--- src/rtl/prio_enc_seg.sv ---
// prio_enc_seg: debounced priority encoder driving two seven-segment digits.
//
// The request vector is sampled every cycle and, once it has been steady long
// enough, committed. The index of the highest set bit of the committed vector
// is shown on pos and decoded onto HEX0 (low nibble) and HEX1 (high nibble).
//
// Ports:
//   clk    - single clock, rising edge
//   rst_n  - asynchronous active-low reset
//   in     - WIDTH-bit request vector
//   en     - encode enable; pos reads 0 while low
//   pos    - registered highest-set-bit index of the committed vector
//   run    - registered, committed vector is non-zero
//   upd    - registered one-cycle pulse after a commit that changed the vector
//   busy   - combinational, sampled input differs from committed vector
//   HEX0   - combinational seven-segment {g..a}, active-low, low nibble of pos
//   HEX1   - combinational seven-segment, high nibble of pos (blank if POS_W <= 4)
//
// Build option: define PRIO_ENC_SEG_DEBOUNCE_EN to enable the stability
// filter. Without it, a sampled value is committed one edge after sampling.
module prio_enc_seg #(
  parameter int unsigned WIDTH         = 16,
  parameter int unsigned STABLE_CYCLES = 4
) (
  input  logic                       clk,
  input  logic                       rst_n,
  input  logic [WIDTH-1:0]           in,
  input  logic                       en,
  output logic [$clog2(WIDTH)-1:0]   pos,
  output logic                       run,
  output logic                       upd,
  output logic                       busy,
  output logic [6:0]                 HEX0,
  output logic [6:0]                 HEX1
);

  localparam int unsigned POS_W = $clog2(WIDTH);

  // Elaboration-time parameter legality checks.
  if (WIDTH < 4 || WIDTH > 256 || (WIDTH & (WIDTH - 1)) != 0) begin : g_bad_width
    $error("prio_enc_seg: WIDTH must be a power of two in 4..256");
  end
  if (STABLE_CYCLES < 1 || STABLE_CYCLES > 255) begin : g_bad_stable
    $error("prio_enc_seg: STABLE_CYCLES must be in 1..255");
  end

  logic [WIDTH-1:0] samp;
  logic [WIDTH-1:0] cmt;
  logic [WIDTH-1:0] cmt_nxt;
  logic             commit;
  logic [POS_W-1:0] pos_nxt;
  logic [7:0]       pos8;

  // Index of the highest set bit; 0 for an all-zero vector.
  function automatic logic [POS_W-1:0] msb_idx(input logic [WIDTH-1:0] v);
    msb_idx = '0;
    for (int unsigned i = 0; i < WIDTH; i++) begin
      if (v[i]) msb_idx = POS_W'(i);
    end
  endfunction

  // Active-low {g,f,e,d,c,b,a} hex digit decode.
  function automatic logic [6:0] seg7(input logic [3:0] d);
    case (d)
      4'h0:    seg7 = 7'b1000000;
      4'h1:    seg7 = 7'b1111001;
      4'h2:    seg7 = 7'b0100100;
      4'h3:    seg7 = 7'b0110000;
      4'h4:    seg7 = 7'b0011001;
      4'h5:    seg7 = 7'b0010010;
      4'h6:    seg7 = 7'b0000010;
      4'h7:    seg7 = 7'b1111000;
      4'h8:    seg7 = 7'b0000000;
      4'h9:    seg7 = 7'b0010000;
      4'hA:    seg7 = 7'b0001000;
      4'hB:    seg7 = 7'b0000011;
      4'hC:    seg7 = 7'b1000110;
      4'hD:    seg7 = 7'b0100001;
      4'hE:    seg7 = 7'b0000110;
      default: seg7 = 7'b0001110;
    endcase
  endfunction

`ifdef PRIO_ENC_SEG_DEBOUNCE_EN
  localparam int unsigned    CNT_W   = (STABLE_CYCLES > 1) ? $clog2(STABLE_CYCLES) : 1;
  localparam logic [CNT_W-1:0] CNT_MAX = CNT_W'(STABLE_CYCLES - 1);

  logic [CNT_W-1:0] cnt;
  logic [CNT_W-1:0] cnt_nxt;

  // Stability counter: restarts on any change, saturates at CNT_MAX.
  always_comb begin
    cnt_nxt = '0;
    commit  = 1'b0;
    if (in == samp) begin
      cnt_nxt = (cnt == CNT_MAX) ? cnt : cnt + CNT_W'(1);
      commit  = (cnt == CNT_MAX) && (samp != cmt);
    end
  end

  always_ff @(posedge clk or negedge rst_n) begin
    if (!rst_n) cnt <= '0;
    else        cnt <= cnt_nxt;
  end
`else
  // No filter: any sampled difference is committed on the next edge.
  assign commit = (samp != cmt);
`endif

  // Next committed vector and the encoder output it implies.
  always_comb begin
    cmt_nxt = cmt;
    if (commit) cmt_nxt = samp;
    pos_nxt = en ? msb_idx(cmt_nxt) : '0;
  end

  // Sample, commit and output registers.
  always_ff @(posedge clk or negedge rst_n) begin
    if (!rst_n) begin
      samp <= '0;
      cmt  <= '0;
      pos  <= '0;
      run  <= 1'b0;
      upd  <= 1'b0;
    end else begin
      samp <= in;
      cmt  <= cmt_nxt;
      pos  <= pos_nxt;
      run  <= (cmt_nxt != '0);
      upd  <= commit;
    end
  end

  assign busy = (samp != cmt);

  // Display decode; upper digit is blanked when pos fits in one nibble.
  assign pos8 = 8'(pos);
  assign HEX0 = seg7(pos8[3:0]);
  assign HEX1 = (POS_W <= 4) ? 7'b1111111 : seg7(pos8[7:4]);

endmodule

--- config.mk ---
export PLATFORM = ihp-sg13g2
export DESIGN_NAME = prio_enc_seg
export DESIGN_NICKNAME = d
export VERILOG_FILES = /design/src/rtl/prio_enc_seg.sv
export SDC_FILE = /design/constraint.sdc
export NUM_CORES = 1
export LEC_CHECK = 0
export ABC_CLOCK_PERIOD_IN_PS = 1000
export BUFFER_PORTS_ARGS = -buffer_cell sg13g2_buf_4
export CAP_MARGIN = 10
export CORE_MARGIN = 18
export CORE_UTILIZATION = 45
export CTS_BUF_LIST = sg13g2_buf_4
export DETAILED_ROUTE_END_ITERATION = 7
export PLACE_DENSITY = 0.77
export SETUP_SLACK_MARGIN = 0.1
export SLEW_MARGIN = 10
export SYNTH_ARGS = -nofsm -noshare
export SYNTH_HDL_FRONTEND = slang
export SYNTH_SLANG_ARGS = --single-unit
--- constraint.sdc ---
create_clock -name clk -period 1 [get_ports clk]
set_input_delay 0.15 -clock clk [delete_from_list [all_inputs] [get_ports clk]]
set_output_delay 0.15 -clock clk [all_outputs]
set_load 0.01 [all_outputs]
==> results.md, run 1 <==
- Vias in the first global route: 1241
- Share of the synthesized area in the top cell type: 63.0%
- First-pass GRT wire length: 8.10 mm
- Clock sinks: 38
- Vias/cell: 5.68
- Synth area leader: dfrbpq_1
- Final setup viols: 8
- Post-synthesis average cell area: 21.4 sq um
- Final total power: 3140 uW
- Reg2Reg Depth: 5
- Cell count after synthesis: 138
- Clock-pin slew on the worst setup and hold paths: 0.04 ns
- Worst Path Arrival: 0.98 ns
- DR pass1 iterations: 5
- Netlist cell types: 26
- Initial Util: 46.1%
- Number of nets in the layout: 244
- Crit path to: HEX0[0]
- Routed Wire Length: 5.32 mm
- #FFs+latches synth: 38
- Max transition margin: 91.6%
- Core Box Area: 6400 sq um
- Clock Root Buffer: buf_4
- Reg2Reg Setup Slack: 0.17 ns
- Post-route DRC: 0
- Setup ws final: -0.127 ns
- Pins over their fanout limit: 0
- Failing checks: setup timing
- Post-synthesis sequential area ratio: 63.0%
- VDD IR max: 5760 uV
- CTS tree: built
- Total I/O pin count: 40
- Pleak: 0.176 uW
- R2r endpoint: pos[0]
- Seq pwr share: 67.3%
- Most frequent cells in the layout: buf_4, dfrbpq_1, buf_1
- Critical path startpoint: pos[0]
- Vias: 1277
- Yosys Warn Count: 1
- Worst hold slack: 0.131 ns
- Clock Skews: 0.00509 ns
- Antenna cell count: 0
- Crit share post-route: 113%
- Vert. Die Dim: 117 um
- Fillers: 301
- Top cells by area, synth: dfrbpq_1, xor2_1, o21ai_1
- RSZ-0062 raised after global routing: yes
- Combinational share of power: 12.1%
- Hold/Removal Path Class: in2async
- RR Startpoint: samp[10]
- Well Taps: 0
- Htree depth: 3
- Fmax: 887 MHz
- Final Hold Viols: 0
- Largest net degree at the start of global routing: 9
- Min cycle time layout: 1.13 ns
- Worst-skew pair later-pin latency: 0.21 ns
- Final Instance Area: 4140 sq um
- Sw Ratio: 16.1%
- CP Launch Type: flop
- Int Pwr: 2640 uW
- Layout cell share with drive strength beyond 1: 34.2%
- Max clock buf depth: 2
- ANT nets after route: 0
- Placed Area: 3490 sq um
- Placer congestion estimate: 0.498
- Post-DP HPWL: 3.89 mm
- Setup CP Type: reg2out
- P&R area growth vs syn: 40.2%
- IO buf count: 32
- Slew Limit Fails: 0
- PD cells: 759 nW/um^2
- Post-Syn Area: 2950 sq um
- Global Route Usage Sum: 5.47%
- Congestion Overflow GR: 0
- Drt first-iter violations: 70
- Top_reg_cell synth: dfrbpq_1
- Crit-path max FO: 6
- Critical path capture point type: primary output
- P_sw: 508 uW
- Register area: 1880 sq um
- Drt wl/cell: 23.6 um
- Required time worst endpoint: 0.85 ns
- Die footprint: 13700 sq um
- Num CTS Buffers: 9
- Commonest non-fill, non-tap cell in the layout: buf_4
- Status: finished with violations
- Maximum Capacitance Violations: 0
- Core Rows: 21
- Slew @ Worst Pin: 0.210 ns
- Die X: 117 um
- Multi-input logic area: 973 sq um
- Initial antenna violation count: 0
- Clk pwr share: 20.6%
-- worst min-delay path by stage --
stage               end  slack (ns)
5_1_grt        samp[12]        0.11
2_1_floorplan   samp[0]        0.18
6_report       samp[12]        0.13
4_1_cts         samp[7]        0.01
3_3_place_gp     cmt[0]        0.22
3_5_place_dp     cmt[0]        0.22
-- cell families after synthesis --
group / share of synthesized area (%)
flops: 63.0
buf+inv: 5.96
simple gates: 15.0
compound gates: 7.86
other cells: 0.246
xor+xnor: 7.86
-- power by group through the flow --
stage	clock (uW)	sequential, uW	combinational (uW)
finish	649	2120	380
detailed placement	0	2120	278
global route	721	2120	411
CTS	662	2110	313
floorplan	0	2120	145
global placement	0	2120	264
-- flip-flops by register name, indices dropped and copies added (netlist names) --
| signal | cells |
|---|---|
| run | 1 |
| cmt | 16 |
| samp | 16 |
| upd | 1 |
| pos | 4 |
-- repair_timing --
item,4_1_cts,5_1_grt
hold buffers,0,16
setup buffers,6,5
endpoints found under the setup margin,8,10
gates resized for setup,21,11
endpoints found under the hold margin,0,16
pin swaps,9,8
-- stage by stage --
stage | worst slack (ns) | setup TNS [ns] | utilization, % | std cells
after detailed placement | 0.0189 | 0 | 54.6 | 187
after global placement | 0.0526 | 0 | 54.6 | 187
after floorplan | 0.167 | 0 | - | 144
after CTS | -0.106 | -0.536 | 59.1 | 204
after global routing | -0.196 | -1.27 | 64.7 | 225
final | -0.127 | -0.709 | 64.7 | 225
-- synth_stat cells, types with 2 or more instances --
cell       n
nor2_1     5
inv_1      7
nor3_2     3
nand3_1    2
xor2_1    16
nand4_1    4
nand2_1    3
buf_1      7
nor2b_1    2
nor2b_2    2
or2_1      4
buf_2      2
nand2b_1   2
nand2b_2   3
a21oi_1    6
nor4_1     7
nor3_1     4
a21o_1     4
a22oi_1    2
dfrbpq_1  38
o21ai_1   10
-- layout make-up --
class / instances / area share [%]
tie: 7 / 1.23
sequential: 38 / 45.5
multi-input combinational: 81 / 23.5
inverter: 7 / 0.920
timing repair buffer: 81 / 25.5
clock buffer: 9 / 3.15
clock inverter: 2 / 0.263
-- critical path, stage by stage, from the launching register on --
cell	delay, ns
dfrbpq_2	0.22
buf_8	0.09
nand2b_2	0.06
buf_2	0.09
o21ai_1	0.09
a21o_1	0.14
buf_8	0.08
-- routing by layer --
| metal | vias to the layer above | GRT usage, % | part of all wire, % | wire length (um) |
|---|---|---|---|---|
| Metal5 | - | 0 | 0 | 0 |
| Metal4 | 0 | 0 | 5.5 | 293 |
| Metal3 | 40 | 7.93 | 40 | 2100 |
| Metal2 | 570 | 14.9 | 55 | 2920 |
| Metal1 | 667 | - | - | - |
Power figures use the tool's default switching activity.
==> inputs of run 2 (changes only) <==
SETUP_SLACK_MARGIN = default   (was 0.1)
==> run 2 against run 1 <==
Effect of this change:
- the flow still finishes with violations (setup timing)
- combinational power about the same
- sequential share of layout area up 0.14 points
- register-to-register slack worse by 0.06 ns
- non-clock buffer count unchanged
- final area down 0.31%
- clock skew about the same
- power down 0.12%
- via count up 0.78%
- die area unchanged
- largest cell class unchanged
- largest power group unchanged
- highest routed layer is now Metal5
==> results.md, run 2 (same netlist as run 1, synthesis figures left out) <==
- Core Rows: 21
- Layout cell share with drive strength beyond 1: 33.3%
- Pleak: 0.176 uW
- Vias: 1287
- CP Launch Type: flop
- Crit path to: HEX0[0]
- Well Taps: 0
- Setup ws final: -0.125 ns
- Post-route DRC: 0
- Status: finished with violations
- Num CTS Buffers: 9
- ANT nets after route: 0
- RSZ-0062 raised after global routing: yes
- Critical path startpoint: pos[0]
- Clock-pin slew on the worst setup and hold paths: 0.04 ns
- Vias in the first global route: 1241
- Post-DP HPWL: 3.89 mm
- Most frequent cells in the layout: buf_4, dfrbpq_1, buf_1
- Vert. Die Dim: 117 um
- Worst-skew pair later-pin latency: 0.21 ns
- Placer congestion estimate: 0.498
- Setup CP Type: reg2out
- P&R area growth vs syn: 39.8%
- Final setup viols: 8
- Initial antenna violation count: 0
- Slew @ Worst Pin: 0.205 ns
- CTS tree: built
- Maximum Capacitance Violations: 0
- IO buf count: 32
- Vias/cell: 5.72
- Pins over their fanout limit: 0
- Failing checks: setup timing
- Crit share post-route: 113%
- First-pass GRT wire length: 8.10 mm
- Congestion Overflow GR: 0
- Max clock buf depth: 2
- PD cells: 760 nW/um^2
- Required time worst endpoint: 0.85 ns
- Max transition margin: 91.8%
- Clock Skews: 0.00536 ns
- Final Hold Viols: 0
- DR WL Metal4: 295 um
- Worst Path Arrival: 0.98 ns
- Core Box Area: 6400 sq um
- Commonest non-fill, non-tap cell in the layout: buf_4
- Die X: 117 um
- Setup Slack @ Placement: 0.0189 ns
- Clock sinks: 38
- DR pass1 iterations: 6
- Total I/O pin count: 40
- RR Startpoint: samp[14]
- Critical path capture point type: primary output
- Worst hold slack: 0.132 ns
- Slew Limit Fails: 0
- Number of nets in the layout: 244
- Routed Wire Length: 5.31 mm
- VDD IR max: 5770 uV
- Drt wl/cell: 23.6 um
- Largest net degree at the start of global routing: 9
- Reg2Reg Depth: 5
- Hold/Removal Path Class: in2async
- R2r endpoint: pos[0]
- Antenna cell count: 0
- Biggest regs: cmt: 16 flops, samp: 16 flops, pos: 4 flops
- Clock Root Buffer: buf_4
- Setup TNS: -0.692 ns
- Metal2 WL: 2.89 mm
- Htree depth: 3
- Initial Util: 46.1%
- Drt first-iter violations: 63
- Reg2Reg Setup Slack: 0.11 ns
- Die footprint: 13700 sq um
- Min cycle time layout: 1.13 ns
- Final total power: 3140 uW
- Fmax: 889 MHz
- Final Util: 64.5%
- Metal3 wire len: 2.10 mm
- Global Route Usage Sum: 5.47%
- Crit-path max FO: 6
[run 2: cell types whose count changed in the layout (fill, tap and decap cells not counted)]
cell / change
buf_1: +1
buf_2: -1
nor4_2: -1
nor4_1: +1
[run 2: metrics by stage]
stage,cell area [sq um],std cells
4_1_cts,3780,204
3_3_place_gp,3490,187
6_report,4130,225
3_5_place_dp,3490,187
5_1_grt,4130,225
2_1_floorplan,3000,144
[run 2: worst min-delay path by stage]
stage,start,end,slack [ns],cells after the start
after global routing,rst_n,samp[12],0.11,1
after detailed placement,samp[0],cmt[0],0.22,0
final,rst_n,samp[12],0.13,1
after floorplan,in[0],samp[0],0.18,0
after CTS,in[7],samp[7],0.01,1
after global placement,samp[0],cmt[0],0.22,0
[run 2: power breakdown]
group / internal (uW) / switching [uW]
clock network: 335 / 311
registers: 2080 / 35.5
logic: 220 / 158
[run 2: layout make-up]
type | instances | area (sq um)
multi-input cells | 81 | 962
repair buffers | 81 | 1050
clock inverters | 2 | 10.9
inverters | 7 | 38.1
tie cells | 7 | 50.8
fillers | 303 | 2270
clock buffers | 9 | 131
flip-flops and latches | 38 | 1880
[run 2: critical path, cell delays in order (launching register included)]
cell      delay [ns]
dfrbpq_2        0.22
buf_8           0.09
nand2b_2        0.06
buf_2           0.09
o21ai_1         0.09
a21o_1          0.14
buf_8           0.08
[run 2: what timing repair did]
action | CTS | global route
pin swaps | 9 | 8
setup buffers | 6 | 5
gates resized for setup | 21 | 9
hold buffers | 0 | 16
hold endpoints to repair | 0 | 16
setup endpoints to repair | 8 | 8
[run 2: metal layers]
layer | share of wire (%) | track usage (%)
Metal2 | 54 | 14.9
Metal3 | 40 | 7.93
Metal4 | 5.6 | 0
Metal5 | 0.47 | 0
==> inputs of run 3 (changes only) <==
ABC_CLOCK_PERIOD_IN_PS = 1300   (was 1000)
clock period = 1.3 ns   (was 1 ns; I/O delays follow)
==> run 3 against run 2 <==
Effect of this change:
- the flow now finishes without violations
- wire length decreased by 13%
- clock power decreased by 22%
- worst hold slack got worse by 0.073 ns
==> results.md, run 3 (same netlist as run 1, synthesis figures left out) <==
- Status: finished, final reports clean
- CP Launch Type: flop
- Crit share post-route: 94.9%
- Max transition margin: 91.2%
- Worst Path Arrival: 1.04 ns
- First-pass GRT wire length: 7.49 mm
- Fmax: 811 MHz
- Required time worst endpoint: 1.11 ns
- Placer congestion estimate: 0.516
- Post-DP HPWL: 3.64 mm
- DR pass1 iterations: 4
- Biggest regs: cmt: 16 flops, samp: 16 flops, pos: 4 flops
- Critical path capture point type: primary output
- Metal2 WL: 2.51 mm
- Reg2Reg Setup Slack: 0.39 ns
- Metal3 wire len: 2.03 mm
- Layout cell share with drive strength beyond 1: 29.9%
- Setup ws final: 0.0663 ns
- Min cycle time layout: 1.23 ns
- Die footprint: 13700 sq um
- Core Rows: 21
- Total I/O pin count: 40
- P&R area growth vs syn: 20.4%
- Htree depth: 3
- Pins over their fanout limit: 0
- Vias in the first global route: 1204
- Initial Util: 46.1%
- Pleak: 0.202 uW
- Setup TNS: 0 ns
- Post-route DRC: 0
- Commonest non-fill, non-tap cell in the layout: buf_4
- Slew @ Worst Pin: 0.221 ns
- Largest net degree at the start of global routing: 9
- Maximum Capacitance Violations: 0
- Vias/cell: 6.01
- DR WL Metal4: 81 um
- Die X: 117 um
- Number of nets in the layout: 206
- Hold/Removal Path Class: in2reg
- Setup Slack @ Placement: 0.271 ns
- ANT nets after route: 0
- Global Route Usage Sum: 4.99%
- Clock-pin slew on the worst setup and hold paths: 0.04 ns
- PD cells: 656 nW/um^2
- Max clock buf depth: 2
- Clock Skews: 0.00408 ns
- Final setup viols: 0
- Routed Wire Length: 4.62 mm
- Drt first-iter violations: 58
- Antenna cell count: 0
- Drt wl/cell: 24.7 um
- RSZ-0062 raised after global routing: no
- Well Taps: 0
- Worst-skew pair later-pin latency: 0.22 ns
- Initial antenna violation count: 0
- Slew Limit Fails: 0
- Core Box Area: 6400 sq um
- Congestion Overflow GR: 0
- CTS tree: built
- IO buf count: 32
- Vias: 1124
- Vert. Die Dim: 117 um
- Most frequent cells in the layout: buf_4, dfrbpq_1, xor2_1
- Clock Root Buffer: buf_4
- Clock sinks: 38
- Crit-path max FO: 5
- VDD IR max: 6760 uV
- Final Hold Viols: 0
- Num CTS Buffers: 9
- Setup CP Type: reg2out
[run 3: changes by cell type in the layout (fill, tap and decap cells not counted), sizes merged]
cell / previous run / this run
dlygate4sd3: 16 / 0
buf: 74 / 52
[run 3: worst paths after layout]
kind	from	endpoint	cells past startpoint
min in group asynchronous	rst_n	samp[4]	1
max reg2reg	samp[2]	upd	4
min	in[10]	samp[10]	1
max in group asynchronous	rst_n	cmt[0]	2
max	samp[2]	busy	4
min reg2reg	samp[0]	cmt[0]	0
[run 3: metrics by stage]
stage | hold slack [ns] | instances | util (%) | power (uW) | instance area (sq um)
floorplan | 0.213 | 144 | - | 1740 | 3000
global placement | 0.224 | 175 | 53.1 | 1830 | 3400
detailed placement | 0.222 | 175 | 53.1 | 1840 | 3400
CTS | 0.0523 | 186 | 55.3 | 2340 | 3540
global route | 0.0358 | 187 | 55.6 | 2410 | 3560
finish | 0.0595 | 187 | 55.6 | 2330 | 3560
[run 3: report_power, final]
part | total [uW] | internal (uW) | switching, uW
registers | 1630 | 1590 | 36.3
logic | 196 | 108 | 88.6
clock network | 505 | 258 | 247
total | 2330 | 1960 | 372
[run 3: layout make-up]
cell class / instances / area (sq um)
Fill cell: 334 / 2840
Sequential cell: 38 / 1870
Multi-Input combinational cell: 81 / 909
Timing Repair Buffer: 43 / 546
Clock buffer: 9 / 131
Tie cell: 7 / 50.8
Inverter: 7 / 38.1
Clock inverter: 2 / 10.9
[run 3: worst max-delay path, cell delays in order, from the launching register on]
cell and delay [ns]:
dfrbpq_1 0.22, xor2_1 0.12, nor4_1 0.20, nand4_1 0.16, buf_4 0.12
[run 3: per-layer routing]
| metal | vias up | part of all wire, % | global-route usage [%] |
|---|---|---|---|
| Metal1 | 589 | - | - |
| Metal2 | 509 | 54 | 13.0 |
| Metal3 | 26 | 44 | 7.64 |
| Metal4 | 0 | 1.8 | 0 |
| Metal5 | - | 0 | 0 |
[run 3: what timing repair did]
| action | 4_1_cts | 5_1_grt |
|---|---|---|
| hold buffers | 0 | 0 |
| resized for setup | 0 | 6 |
| endpoints found under the setup margin | 0 | 4 |
| setup buffers | 0 | 1 |
